--- config.mk ---
export PLATFORM = ihp-sg13g2
export DESIGN_NAME = super_large_number_sweeper
export DESIGN_NICKNAME = d
export VERILOG_FILES = /design/src/rtl/super_large_number_pkg.sv /design/src/rtl/super_large_number_sweeper_tag_pipe.sv /design/src/rtl/super_large_number_sweeper.sv
export SDC_FILE = /design/constraint.sdc
export NUM_CORES = 1
export LEC_CHECK = 0
export BUFFER_PORTS_ARGS = -buffer_cell sg13g2_buf_2
export CORE_UTILIZATION = 53
export CTS_CLUSTER_DIAMETER = 50
export DETAILED_ROUTE_END_ITERATION = 6
export PLACE_DENSITY = 0.8
export SLEW_MARGIN = 20
export SYNTH_ARGS = -nofsm -noshare
export SYNTH_HDL_FRONTEND = slang
export SYNTH_SLANG_ARGS = --single-unit
--- constraint.sdc ---
create_clock -name clk -period 1.48 [get_ports clk]
set_clock_uncertainty 0.2 [all_clocks]
set_input_delay 0.074 -clock clk [delete_from_list [all_inputs] [get_ports clk]]
set_output_delay 0.074 -clock clk [all_outputs]
set_load 0.01 [all_outputs]
--- src/rtl/super_large_number_pkg.sv ---
// Shared types and constants for the SuperLargeNumber operand sweeper.
package super_large_number_pkg;

  localparam int WIDTH = 7;

  typedef logic signed [WIDTH-1:0] operand_t;
  typedef logic [WIDTH:0]          count_t;

  typedef enum logic [1:0] {IDLE, SWEEP, DRAIN, DONE} sweep_state_t;

  localparam operand_t OPERAND_MIN = {1'b1, {(WIDTH-1){1'b0}}};
  localparam operand_t OPERAND_MAX = {1'b0, {(WIDTH-1){1'b1}}};

endpackage

--- src/rtl/super_large_number_sweeper_tag_pipe.sv ---
// LATENCY-deep {valid, value} delay line that pairs each issued operand with its
// returning result; LATENCY=0 is a straight pass-through of the current issue.
module sweep_tag_pipe #(
  parameter int WIDTH   = 7,
  parameter int LATENCY = 0
) (
  input  logic                    clk,
  input  logic                    rst,
  input  logic                    i_vld,
  input  logic signed [WIDTH-1:0] i_value,
  output logic                    o_vld,
  output logic signed [WIDTH-1:0] o_value,
  output logic                    o_inflight
);

  localparam int DEPTH = (LATENCY > 0) ? LATENCY : 1;

  logic [DEPTH-1:0]        r_vld_p0;
  logic signed [WIDTH-1:0] r_value_p0 [DEPTH];

  always_ff @(posedge clk or posedge rst) begin
    if (rst) begin
      r_vld_p0 <= '0;
    end else begin
      r_vld_p0[0] <= i_vld;
      for (int k = 1; k < DEPTH; k++) r_vld_p0[k] <= r_vld_p0[k-1];
    end
  end

  always_ff @(posedge clk) begin
    r_value_p0[0] <= i_value;
    for (int k = 1; k < DEPTH; k++) r_value_p0[k] <= r_value_p0[k-1];
  end

  assign o_vld   = (LATENCY == 0) ? i_vld   : r_vld_p0[DEPTH-1];
  assign o_value = (LATENCY == 0) ? i_value : r_value_p0[DEPTH-1];

  // Tags that will still be in flight after the next shift (the tap excluded).
  always_comb begin
    o_inflight = 1'b0;
    for (int k = 0; k < DEPTH - 1; k++) o_inflight = o_inflight | r_vld_p0[k];
  end

endmodule

--- src/rtl/super_large_number_sweeper.sv ---
// Exhaustive signed-operand sweep around SuperLargeNumber: issues every operand
// once, counts results equal to 1, records the first hitting operand.
module super_large_number_sweeper #(
  parameter int WIDTH   = super_large_number_pkg::WIDTH,
  parameter int LATENCY = 0
) (
  input  logic                    clk,
  input  logic                    rst,
  input  logic                    start_i,
  input  logic                    hold_i,
  input  logic                    result_i,
  output logic signed [WIDTH-1:0] value_o,
  output logic                    value_vld_o,
  output logic                    busy_o,
  output logic                    done_o,
  output logic [WIDTH:0]          hit_count_o,
  output logic signed [WIDTH-1:0] first_hit_o,
  output logic                    first_hit_vld_o
);

  import super_large_number_pkg::*;

  localparam logic signed [WIDTH-1:0] MIN_V = {1'b1, {(WIDTH-1){1'b0}}};
  localparam logic signed [WIDTH-1:0] MAX_V = {1'b0, {(WIDTH-1){1'b1}}};
  localparam logic signed [WIDTH-1:0] ONE_V = {{(WIDTH-1){1'b0}}, 1'b1};
  localparam logic [WIDTH:0]          CNT_ONE = {{WIDTH{1'b0}}, 1'b1};

  sweep_state_t            r_state;
  sweep_state_t            w_state_nxt;
  logic signed [WIDTH-1:0] r_value;
  logic [WIDTH:0]          r_hit_count;
  logic signed [WIDTH-1:0] r_first_hit;
  logic                    r_first_hit_vld;

  logic                    w_issue;
  logic                    w_last;
  logic                    w_start_ok;
  logic                    w_tap_vld;
  logic signed [WIDTH-1:0] w_tap_value;
  logic                    w_inflight;

  assign w_issue = (r_state == SWEEP) && !hold_i;
  assign w_last  = w_issue && (r_value == MAX_V);

  always_comb begin
    w_state_nxt = r_state;
    w_start_ok  = 1'b0;
    case (r_state)
      IDLE, DONE: begin
        if (start_i) begin
          w_state_nxt = SWEEP;
          w_start_ok  = 1'b1;
        end
      end
      SWEEP: begin
        if (w_last) w_state_nxt = (LATENCY > 0) ? DRAIN : DONE;
      end
      DRAIN: begin
        if (!w_inflight) w_state_nxt = DONE;
      end
      default: w_state_nxt = IDLE;
    endcase
  end

  always_ff @(posedge clk or posedge rst) begin
    if (rst) r_state <= IDLE;
    else     r_state <= w_state_nxt;
  end

  // Operand counter: stops on the most positive value instead of wrapping.
  always_ff @(posedge clk or posedge rst) begin
    if (rst) begin
      r_value <= '0;
    end else if (w_start_ok) begin
      r_value <= MIN_V;
    end else if (w_issue && !w_last) begin
      r_value <= r_value + ONE_V;
    end
  end

  sweep_tag_pipe #(
    .WIDTH  (WIDTH),
    .LATENCY(LATENCY)
  ) u_tag_pipe (
    .clk       (clk),
    .rst       (rst),
    .i_vld     (w_issue),
    .i_value   (r_value),
    .o_vld     (w_tap_vld),
    .o_value   (w_tap_value),
    .o_inflight(w_inflight)
  );

  // Collection stage: results only count against a valid tag.
  always_ff @(posedge clk or posedge rst) begin
    if (rst) begin
      r_hit_count     <= '0;
      r_first_hit     <= '0;
      r_first_hit_vld <= 1'b0;
    end else if (w_start_ok) begin
      r_hit_count     <= '0;
      r_first_hit     <= '0;
      r_first_hit_vld <= 1'b0;
    end else if (w_tap_vld && result_i) begin
      r_hit_count <= r_hit_count + CNT_ONE;
      if (!r_first_hit_vld) begin
        r_first_hit     <= w_tap_value;
        r_first_hit_vld <= 1'b1;
      end
    end
  end

  assign value_o         = r_value;
  assign value_vld_o     = w_issue;
  assign busy_o          = (r_state == SWEEP) || (r_state == DRAIN);
  assign done_o          = (r_state == DONE);
  assign hit_count_o     = r_hit_count;
  assign first_hit_o     = r_first_hit;
  assign first_hit_vld_o = r_first_hit_vld;

endmodule
* Yosys cells after proc, flatten, opt, wreduce, memory -nomap -nowiden
Index checks and enable logic that the tools add are counted.
Word-level totals: flip-flop bits (word level) 25, input bits 5, word-level logic and storage cells 41
Cells by class: add/sub/neg operators 2, equal/unequal tests 7, muxes and demuxes 14, reduce and logical (&&, ||, !) cells 13
Operators by type and width (count):
- $mux W7 | 5
- $mux W8 | 2
- $add A8 B1 Y8 const B | 1
- $add A7 B2 Y7 const B | 1
- $eq A7 B7 Y1 const B | 1
- $pmux W2 S3 | 1
- $eq A2 B2 Y1 const B | 2
- $logic_and A1 B1 Y1 | 4
- $mux W1 | 4
- $mux W2 | 2
- $ne A2 B2 Y1 const B | 2
- $reduce_and A2 Y1 | 2
- $reduce_bool A2 Y1 | 2
- $eq A2 B1 Y1 const B | 1
- $logic_not A1 Y1 | 2
- $logic_not A2 Y1 | 1
- $ne A2 B1 Y1 const B | 1
- $reduce_or A2 Y1 | 1
- $logic_or A1 B1 Y1 | 1

* Longest topological paths before layout
Gate-level depths: netlist of the first run.
word-level depth 7, gate-level depth with buffers 5, mapped depth without buffers 4

* Hierarchy
A second synthesis of the first run with hierarchy kept.
Second synthesis, totals: cell total of the unflattened synthesis 133, area total of the unflattened synthesis 2229.9 um2
Modules (own cells, without submodules):
- super_large_number_sweeper | instances 1, cells an instance 123, area each 2157.3 um2, seq. area each 1224.7 um2
- sweep_tag_pipe | instances 1, cells an instance 10, area each 72.6 um2, seq. area each 0.0 um2

* Worst setup path before layout of the first run
OpenSTA, ideal clock, no wires.
path kind register to register, start register r_state[1], end register r_hit_count[7] (netlist: hit_count_o[7]), library setup time 0.118 ns, arrival time 0.859 ns, data required time 1.162 ns, path slack 0.303 ns, cell stages (with the launch flop) 5, period minus slack after synthesis 1.177 ns, cells stage by stage dfrbpq_1 > nand2b_2 > nor4_2 > nand3_1 > mux2_1
Between the ends: longest elaborated chain between the ends 4, elaborated cells between the ends (all ways) 9
Ends and longest elaborated chain:
- from (decl) | RTL line super_large_number_sweeper.sv:28 | sweep_state_t r_state;
- from (signal assigned) | RTL line super_large_number_sweeper.sv:67 | else r_state <= w_state_nxt;
- $eq A2 B2 Y1, or another cell as far along | RTL line super_large_number_sweeper.sv:48 | case (r_state)
- $reduce_or A2 Y1 or $logic_and A1 B1 Y1 (tied branches) | RTL line super_large_number_sweeper.sv:48, super_large_number_sweeper.sv:42
- $mux W1 or $logic_and A1 B1 Y1 (tied branches) | RTL line super_large_number_sweeper.sv:48, super_large_number_sweeper.sv:104
- $mux W8 or $reduce_bool A2 Y1 (tied branches)
- to (signal assigned) | RTL line super_large_number_sweeper.sv:105 | r_hit_count <= r_hit_count + CNT_ONE;
- to (decl) | RTL line super_large_number_sweeper.sv:31 | logic [WIDTH:0] r_hit_count;
Parallel ways exist; a longest one is shown, timed or not. A chain may end at the register's enable or synchronous reset.

* Final worst setup path of the first run
start input port hold_i, end register r_hit_count[7] (netlist: hit_count_o[7])
Between the ends: longest elaborated chain between the ends 4
Ends and longest elaborated chain:
- from (decl) | RTL line super_large_number_sweeper.sv:10 | input logic hold_i,
- $logic_not A1 Y1 | RTL line super_large_number_sweeper.sv:42 | assign w_issue = (r_state == SWEEP) && !hold_i;
- $logic_and A1 B1 Y1 | RTL line super_large_number_sweeper.sv:42
- $logic_and A1 B1 Y1 | RTL line super_large_number_sweeper.sv:104 | end else if (w_tap_vld && result_i) begin
- $reduce_bool A2 Y1 (no line)
No other way between the ends.

==> run metrics, run 1 <==
post-DP HPWL=3272 microns; top cell type's share of synthesized area=55.33%; register area share after synthesis=55.33%; ANT cells=0; port bufs=30; Layout Nets=178; leakage power=92.68 nW; worst-path fanout max=6; final wirelength=4306 microns; Setup TNS=0 ps; CTS Sinks=25; Crit path max-delay family=simple AND/OR/NAND/NOR gates; via count=1079; row cnt=16; Initial Util=56.90%; flops & latches, synth=25; Syn Inst Count=128; Synth Flop Type=dfrbpq_1; postcts setup bufs=0; post-synth top area cell=dfrbpq_1; Hold EP=first_hit_o[2]; H-tree depth=2; Worst-path clk slew=80 ps; vias in the first global route=1026; Post-Syn Area per Cell=17.29 sq um; share of cells above drive strength 1=24.14%; largest net degree at the start of global routing=9; WL per Instance=24.75 microns; critical path's largest stage delay=360 ps; P per Cell Area=711.1 nW/um^2; final core utilization=67.86%; Hold Path Cell Cnt=2; worst hold path type=flop to flop; reg2reg setup slack=160 ps; post-synth cell types=29; Cell Area, Synth=2214 sq um; buffers plus inverters on the worst setup path=2; Synth area leaders=dfrbpq_1 55%, o21ai_1 4.9%, inv_1 3.9%, nand2_1 3.9%, nor2_1 2.6%; DRC viols=0; I/O pin count=31; cts-stage hold buffer count=4; Placer Congestion=0.5159; CTS Buf Count=5; Tmin final=1343 ps; Die Y=99.63 microns; R2R Path Start=r_state[1]; Rel. slew slack=90.72%; status=completed; FF-to-FF End=hit_count_o[7]; Final Max Tran Viols=0; worst r2r path cells=4; global-route wire length before repair=6681 microns; peak supply drop=0.003620 V; Core Footprint=3890 sq um; DIE WIDTH=99.63 microns; RSZ-0062 raised after global routing=no; die area=9925 sq um; clock buffer depth=2; initial DRC count=87; CP Launch Type=input pin; Setup Viol. Count Final=0; PostCTS Resize Cnt=0; Synth Warn #=1; Worst Path Arrival=1250 ps; Worst Setup End Kind=flop; hold wc startpoint=first_hit_o[2]; crit path cell chain=dlygate4sd3_1 > buf_2 > nand2b_2 > nor4_2 > nand3_1 > mux2_1; Final Hold Fails=0; Skew-Pair Late Insertion Delay=210 ps; GRT overflow=0; drt pass-1 iters=4; Final period util=90.76%; Layout area overhead=19.26%; Required @ worst endpoint=1380 ps; Root Driver=buf_2; total global-route track usage=6.411%; most frequent cell after synthesis=dfrbpq_1; critical setup path kind=input pin to flop; Max Cap Viol=0; CTS tree=done; net count after synthesis=133; Post-synth top cells=25 x dfrbpq_1, 16 x inv_1, 12 x nand2_1, 12 x o21ai_1, 8 x nor2_1; initial antenna violation count=0; Peak Freq=744.5 MHz; slowest stage cell, crit path=dlygate4sd3_1; max-fanout violation count=0; Fill cells=188; DRT antenna net count=0; DR vias/cell=6.201; tap cells=0; pin slew with the least headroom to its limit=232.8 ps
## layout make-up
type                            count  area [sq um]  area share (%)
Multi-Input combinational cell     85         885.4           33.54
Sequential cell                    25          1225           46.39
Inverter                           16         87.09           3.299
Timing Repair Buffer               40         381.0           14.43
Clock inverter                      3         16.33          0.6186
Clock buffer                        5         45.36           1.718
## metal layers
metal / share of wire [%] / routed length [microns] / vias up / track usage (%)
Metal1: - / - / 547 / -
Metal2: 53 / 2270 / 497 / 17.03
Metal3: 43 / 1863 / 35 / 9.468
Metal4: 4.0 / 172 / 0 / 0.1002
Metal5: 0 / 0 / - / 0
## power breakdown
part | internal [mW] | switching, mW | total (mW)
Combinational | 0.193 | 0.206 | 0.400
Clock | 0.0743 | 0.150 | 0.224
Sequential | 1.13 | 0.119 | 1.25
## placed cells by master, fill, tap and decap left out, drive strengths merged, types with 2 or more instances in the layout
master / n
and4: 2
nand3: 2
xnor2: 4
and3: 2
and2: 2
nand2: 12
nor2b: 4
inv: 19
nand4: 5
buf: 41
a21o: 3
nor4: 3
nor2: 8
nor3: 8
a21oi: 5
dfrbpq: 25
nand2b: 5
o21ai: 12
dlygate4sd3: 4
mux2: 2
or3: 2
## cells by family after synthesis
family	synth area share, %
simple gates	25.90
flops	55.33
compound gates	9.835
buf+inv	4.672
xor+xnor	2.623
mux	1.639
## worst register-to-register path, stage by stage, from the launching register on
cell and delay [ps]:
dfrbpq_1 240, nand2b_2 210, nor4_2 260, nand3_1 150, mux2_1 160
## worst max path at each step
stage | start | to | slack (ps) | cells after the start
global placement | r_state[1] | hit_count_o[7] | 250 | 4
CTS | hold_i | hit_count_o[7] | 160 | 6
global route | r_state[1] | hit_count_o[7] | 100 | 5
detailed placement | r_state[1] | hit_count_o[7] | 200 | 4
finish | hold_i | hit_count_o[7] | 140 | 6
floorplan | r_state[1] | hit_count_o[7] | 300 | 4
## per-stage QoR
step                      setup slack, ps  instances  instance area (sq um)  power [mW]  hold WS [ps]
after floorplan                     303.3        128                   2214       1.449        -8.536
after global placement              249.6        162                   2513       1.645         87.31
after detailed placement            199.8        162                   2513       1.671         89.17
after CTS                           163.3        174                   2640       1.889         112.8
after global routing                100.7        174                   2640       1.966         126.5
final                               136.8        174                   2640       1.877         110.8
## sequential cells by signal (all words and copies together) (netlist names)
name / count
hit_count_o: 8
value_o: 7
first_hit_o: 7
r_state: 2
first_hit_vld_o: 1
Note: power is estimated with default switching activity, not from simulation.
==> run 2: changes to the inputs <==
- ABC_AREA: default -> 1
- CTS_CLUSTER_DIAMETER: 50 -> default
- SYNTH_HIERARCHICAL: default -> 1
==> run 2 against run 1 <==
- clock-buffer cell count unchanged
- combinational power increased by 31%
- global-route usage decreased by 0.60 points
- flip-flop and latch count unchanged
- cell count increased by 11%
- first-iteration DRC count decreased by 28%
- worst setup slack got worse by 42 ps
- critical endpoint is now hit_count_o[5]
- largest cell class unchanged
==> run metrics, run 2 <==
peak supply drop=0.004425 V; Post-synth top cells=25 x dfrbpq_1, 24 x nor2_1, 22 x inv_1, 22 x nand2_1, 14 x o21ai_1; total global-route track usage=5.813%; Core Footprint=3919 sq um; Layout Nets=198; mux share of post-synthesis cell area=0%; ANT cells=0; pin slew with the least headroom to its limit=203.5 ps; Worst Path Arrival=1260 ps; H-tree depth=2; Die Y=100.2 microns; multi-input logic area=814.7 sq um; sequential share of power=63.5%; buffers plus inverters on the worst setup path=2; Post-Syn Area per Cell=14.63 sq um; post-synthesis compound-gate area fraction=7.728%; clock buffer depth=2; Placer Congestion=0.4904; row cnt=16; CTS tree=done; share of cells above drive strength 1=24.23%; Final Max Tran Viols=0; global-route wire length before repair=6271 microns; Synth area leaders=dfrbpq_1 54%, nor2_1 7.7%, nand2_1 7.1%, o21ai_1 5.6%, inv_1 5.3%; vias in the first global route=1062; post-synthesis simple-gate area fraction=27.38%; post-synth cell types=21; post-synth top area cell=dfrbpq_1; most frequent cell after synthesis=dfrbpq_1; most used cell, CP=nor2_1; worst hold path type=input pin to flop; P_sw=0.5382 mW; Fill cells=208; Max Cap Viol=0; initial antenna violation count=0; Cell Area, Synth=2253 sq um; Synth Flop Type=dfrbpq_1; Syn Inst Count=154; CTS Sinks=25; most frequent cells in the layout=35 x buf_2, 25 x inv_1, 24 x nor2_1, 24 x dfrbpq_1, 21 x nand2_1; largest net degree at the start of global routing=9; flops & latches, synth=25; GRT overflow=0; clock share of power=10.7%; register area share after synthesis=54.35%; largest family of logic cells by synthesized area=simple AND/OR/NAND/NOR gates; slowest stage cell, crit path=dlygate4sd3_1; CTS Buf Count=5; die area=10040 sq um; sw frac=26.49%; status=completed; Setup TNS=0 ps; Tmin final=1385 ps; Crit path max-delay family=simple AND/OR/NAND/NOR gates; Synth Warn #=4; DRC viols=0; reg2reg setup slack=140 ps; CP Launch Type=input pin; commonest non-fill, non-tap cell in the layout=buf_2; Peak Freq=722.0 MHz; final wirelength=3871 microns; net count after synthesis=159; critical path's largest stage delay=360 ps; post-DP HPWL=2974 microns; XOR/XNOR Fraction of Synth Area=0.6441%; DRT antenna net count=0; FF+latch area=1227 sq um; max FFs per register=8; drt pass-1 iters=4; via count=1055; WL per Instance=19.95 microns; initial DRC count=63; crit path cell chain=dlygate4sd3_1 > buf_2 > nor3_2 > nand2_2 > nor2_1 > nand2_1 > nor2_1 > and2_1 > nor2_1 > nor3_1; Skew-Pair Late Insertion Delay=200 ps; worst setup margin=94.94 ps; I/O pin count=31; Initial Util=57.50%; DIE WIDTH=100.2 microns; Setup Viol. Count Final=0; DR vias/cell=5.438; Final period util=93.59%; Comb power frac=25.8%; Final Hold Fails=0; Root Driver=buf_2; port bufs=30; Place WS=64.15 ps; top cell type's share of synthesized area=54.35%; tap cells=0; Pint=1.493 mW; leakage power=91.74 nW; RSZ-0062 raised after global routing=no; Worst-path clk slew=80 ps; critical setup path kind=input pin to flop; Required @ worst endpoint=1360 ps; P per Cell Area=767.4 nW/um^2; Worst Setup End Kind=flop; Rel. slew slack=91.89%; Layout area overhead=17.47%; max-fanout violation count=0; worst-path fanout max=4
[run 2: cell count changes after synthesis, sizes merged, moves of 3 or more]
cell / previous run / this run
nand3: 2 / 6
nand2b: 5 / 1
a21o: 3 / 0
nor2: 8 / 25
nand4: 5 / 0
nor3: 8 / 12
nand2: 12 / 25
xnor2: 4 / 0
buf: 2 / 11
inv: 16 / 23
nor4: 3 / 0
[run 2: final cells by class]
type	instances	area share, %
Sequential cell	25	46.33
Tie cell	1	0.2742
Inverter	23	4.798
Clock buffer	5	1.714
Clock inverter	3	0.6169
Multi-Input combinational cell	94	30.77
Timing Repair Buffer	43	15.49
[run 2: power groups by stage]
| stage | sequential, mW | combinational, mW | clock (mW) |
|---|---|---|---|
| 3_3_place_gp | 1.31 | 0.512 | 0 |
| 6_report | 1.29 | 0.524 | 0.217 |
| 4_1_cts | 1.29 | 0.531 | 0.223 |
| 5_1_grt | 1.32 | 0.586 | 0.249 |
| 2_1_floorplan | 1.33 | 0.291 | 0 |
| 3_5_place_dp | 1.31 | 0.521 | 0 |
[run 2: path summary, 6_finish.rpt]
path,cells past startpoint,from,endpoint
min in group asynchronous,3,rst,r_state[0]
min,5,start_i,r_state[0]
max in group asynchronous,4,rst,first_hit_o[4]
min reg2reg,2,first_hit_o[0],first_hit_o[0]
max,10,hold_i,hit_count_o[5]
max reg2reg,8,r_state[1],first_hit_o[2]
[run 2: worst register-to-register path, stage delays in order (launching register included)]
cell,delay [ps]
dfrbpq_1,260
nor2b_1,150
nor2_1,60
inv_1,80
nor2_2,80
inv_2,90
nand3_1,100
buf_4,110
o21ai_1,80
[run 2: logic make-up after synthesis]
logic type / count (synthesis)
AO/OA/AOI/OAI: 19
XOR/XNOR: 1
buffers and inverters: 34
flip-flops: 25
other: 1
AND/OR/NAND/NOR: 74
[run 2: through the flow]
| stage | power [mW] | hold slack [ps] | utilization (%) | cells | cell area, sq um |
|---|---|---|---|---|---|
| after floorplan | 1.619 | -8.593 | - | 154 | 2253 |
| after global placement | 1.820 | 78.67 | 63.66 | 181 | 2495 |
| after CTS | 2.047 | 2.516 | 66.90 | 193 | 2622 |
| after global routing | 2.150 | 13.98 | 67.55 | 194 | 2647 |
| final | 2.032 | 11.47 | 67.55 | 194 | 2647 |
| after detailed placement | 1.832 | 82.07 | 63.66 | 181 | 2495 |
[run 2: per-layer routing]
layer	global-route usage, %	routed length [microns]	up-vias
Metal4	0	77	0
Metal1	-	-	570
Metal3	8.742	1694	17
Metal5	0	0	-
Metal2	15.33	2099	468
[run 2: repair_timing]
action	4_1_cts	5_1_grt
resized for setup	0	3
setup buffers	0	1
endpoints found under the hold margin	5	0
endpoints found under the setup margin	0	8
hold buffers	4	0
==> run 3: changes to the inputs <==
- PLACE_DENSITY: 0.8 -> 0.81
- SYNTH_HIERARCHICAL: 1 -> default
==> run 3 against run 2 <==
- cell area shrank 1.6%
- clock-buffer cell count is the same
- die area shrank 2.9%
- combinational power shrank 27%
- hold slack gained 84 ps
- worst setup slack gained 20 ps
- fmax grew 1.5%
- via count shrank 4.1%
- core utilization grew 0.40 points
- non-clock buffer count shrank 1
- largest cell class unchanged
==> run metrics, run 3 <==
status=completed; critical setup path kind=flop to flop; total global-route track usage=5.904%; multi-input logic area=776.6 sq um; drt pass-1 iters=4; initial DRC count=24; Peak Freq=732.8 MHz; DRT antenna net count=0; CTS Buf Count=5; FF+latch area=1225 sq um; Worst-path clk slew=70 ps; Layout area overhead=20.99%; Setup Viol. Count Final=0; max FFs per register=8; Required @ worst endpoint=1380 ps; register area share after synthesis=56.91%; post-synth top area cell=dfrbpq_1; Die Y=98.72 microns; peak supply drop=0.004731 V; DRC viols=0; Worst Path Arrival=1260 ps; pin slew with the least headroom to its limit=223.6 ps; clock buffer depth=2; Post-Syn Area per Cell=15.48 sq um; most frequent cell after synthesis=dfrbpq_1; post-synth cell types=19; global-route wire length before repair=6213 microns; Layout Nets=192; vias in the first global route=1024; initial antenna violation count=0; Syn Inst Count=139; Rel. slew slack=91.08%; commonest non-fill, non-tap cell in the layout=buf_2; Max Cap Viol=0; net count after synthesis=144; placed cells=175; Root Driver=buf_2; Tmin final=1365 ps; Non-Filler Instances=188; Synth Flop Type=dfrbpq_1; most frequent cells in the layout=36 x buf_2, 26 x inv_1, 25 x dfrbpq_1; via count=1012; row cnt=16; Core Footprint=3832 sq um; Cell Area, Synth=2152 sq um; Final Hold Fails=0; Fill cells=183; DR vias/cell=5.383; tap cells=0; P per Cell Area=685.2 nW/um^2; max-fanout violation count=0; I/O pin count=31; Synth area leaders=dfrbpq_1 57%, o21ai_1 7.2%, nand2_1 6.7%, nor2_1 6.7%, inv_1 5.8%; DIE WIDTH=98.72 microns; CTS tree=done; worst hold path type=flop to flop; final wirelength=3882 microns; Hold WS=95.53 ps; CTS Sinks=25; Placer Congestion=0.4988; Metal4 Wirelength=70 microns; Metal3 wire len=1734 microns; Worst Setup End Kind=flop; leakage power=93.07 nW; post-DP HPWL=3105 microns; Post-synth top cells=25 x dfrbpq_1, 23 x inv_1, 20 x nand2_1, 20 x nor2_1, 17 x o21ai_1; ANT cells=0; worst-path fanout max=7; port bufs=30; Final period util=92.20%; Initial Util=56.16%; flops & latches, synth=25; Metal2 WL=2077 microns; share of cells above drive strength 1=24.47%; fin area=2604 sq um; CP Launch Type=flop; Final Max Tran Viols=0; GRT overflow=0; die area=9746 sq um; final core utilization=67.95%; top cell type's share of synthesized area=56.91%; H-tree depth=2; Skew-Pair Late Insertion Delay=200 ps; WL per Instance=20.65 microns; Synth Warn #=1; Area after DPL=2468 sq um; largest net degree at the start of global routing=9
run 3: changes by cell type in the layout (fill, tap and decap cells not counted), sizes merged, moves of 2 or more:
cell | previous run | this run
nand4 | 0 | 2
xnor2 | 0 | 2
inv | 26 | 28
nor2 | 25 | 20
nor3 | 12 | 4
a21oi | 4 | 6
o21ai | 14 | 17
nand3b | 0 | 2
run 3: cell families (layout without fill, tap and decap cells):
| family | Yosys count | after routing | share of synthesized area (%) |
|---|---|---|---|
| AOI/OAI and AO/OA | 23 | 23 | 9.696 |
| DFF | 25 | 25 | 56.91 |
| xor gates and xnor gates | 3 | 3 | 2.024 |
| buffers and inverters | 26 | 75 | 6.998 |
| and+or+nand+nor | 62 | 62 | 24.37 |
run 3: final timing paths:
kind,start,endpoint,slack (ps),cells after the start
max,value_o[0],value_o[4],120,8
max in group asynchronous,rst,hit_count_o[2],470,4
min,first_hit_o[1],first_hit_o[1],100,2
min reg2reg,first_hit_o[1],first_hit_o[1],100,2
max reg2reg,value_o[0],value_o[4],120,8
min in group asynchronous,rst,hit_count_o[7],310,3
run 3: through the flow:
step           power (mW)  TNS (ps)  setup WS [ps]
6_report            1.784         0          115.4
5_1_grt             1.879    -1.049         -1.049
4_1_cts             1.801         0          41.90
3_5_place_dp        1.592         0          59.52
3_3_place_gp        1.570         0          133.2
2_1_floorplan       1.403         0          276.8
run 3: repair_timing:
action | in CTS | in global routing
endpoints found under the hold margin | 10 | 0
resized for setup | 0 | 1
hold buffers | 4 | 0
setup buffers | 0 | 1
endpoints found under the setup margin | 0 | 4
run 3: metal layers:
metal / part of all wire [%] / vias to the layer above / global-route usage (%)
Metal4: 1.8 / 0 / 0
Metal1: - / 553 / -
Metal3: 45 / 13 / 8.818
Metal2: 54 / 446 / 15.66
Metal5: 0 / - / 0
run 3: power by group:
part | total, mW | internal (mW) | switching (mW)
clock network | 0.214 | 0.0741 | 0.140
logic | 0.382 | 0.175 | 0.207
registers | 1.19 | 1.10 | 0.0847
run 3: final cells by class:
type | instances | share of cell area (%)
Sequential cell | 25 | 47.04
Multi-Input combinational cell | 88 | 29.83
Clock inverter | 3 | 0.6272
Timing Repair Buffer | 42 | 15.26
Clock buffer | 5 | 1.742
Inverter | 25 | 5.505
run 3: critical path: stages (launching register included):
cell,delay [ps]
dfrbpq_1,240
nand2_1,120
nor2_1,130
nand4_1,200
nand2_2,90
buf_2,130
nor2_1,50
nor2_1,60
nor2_1,50
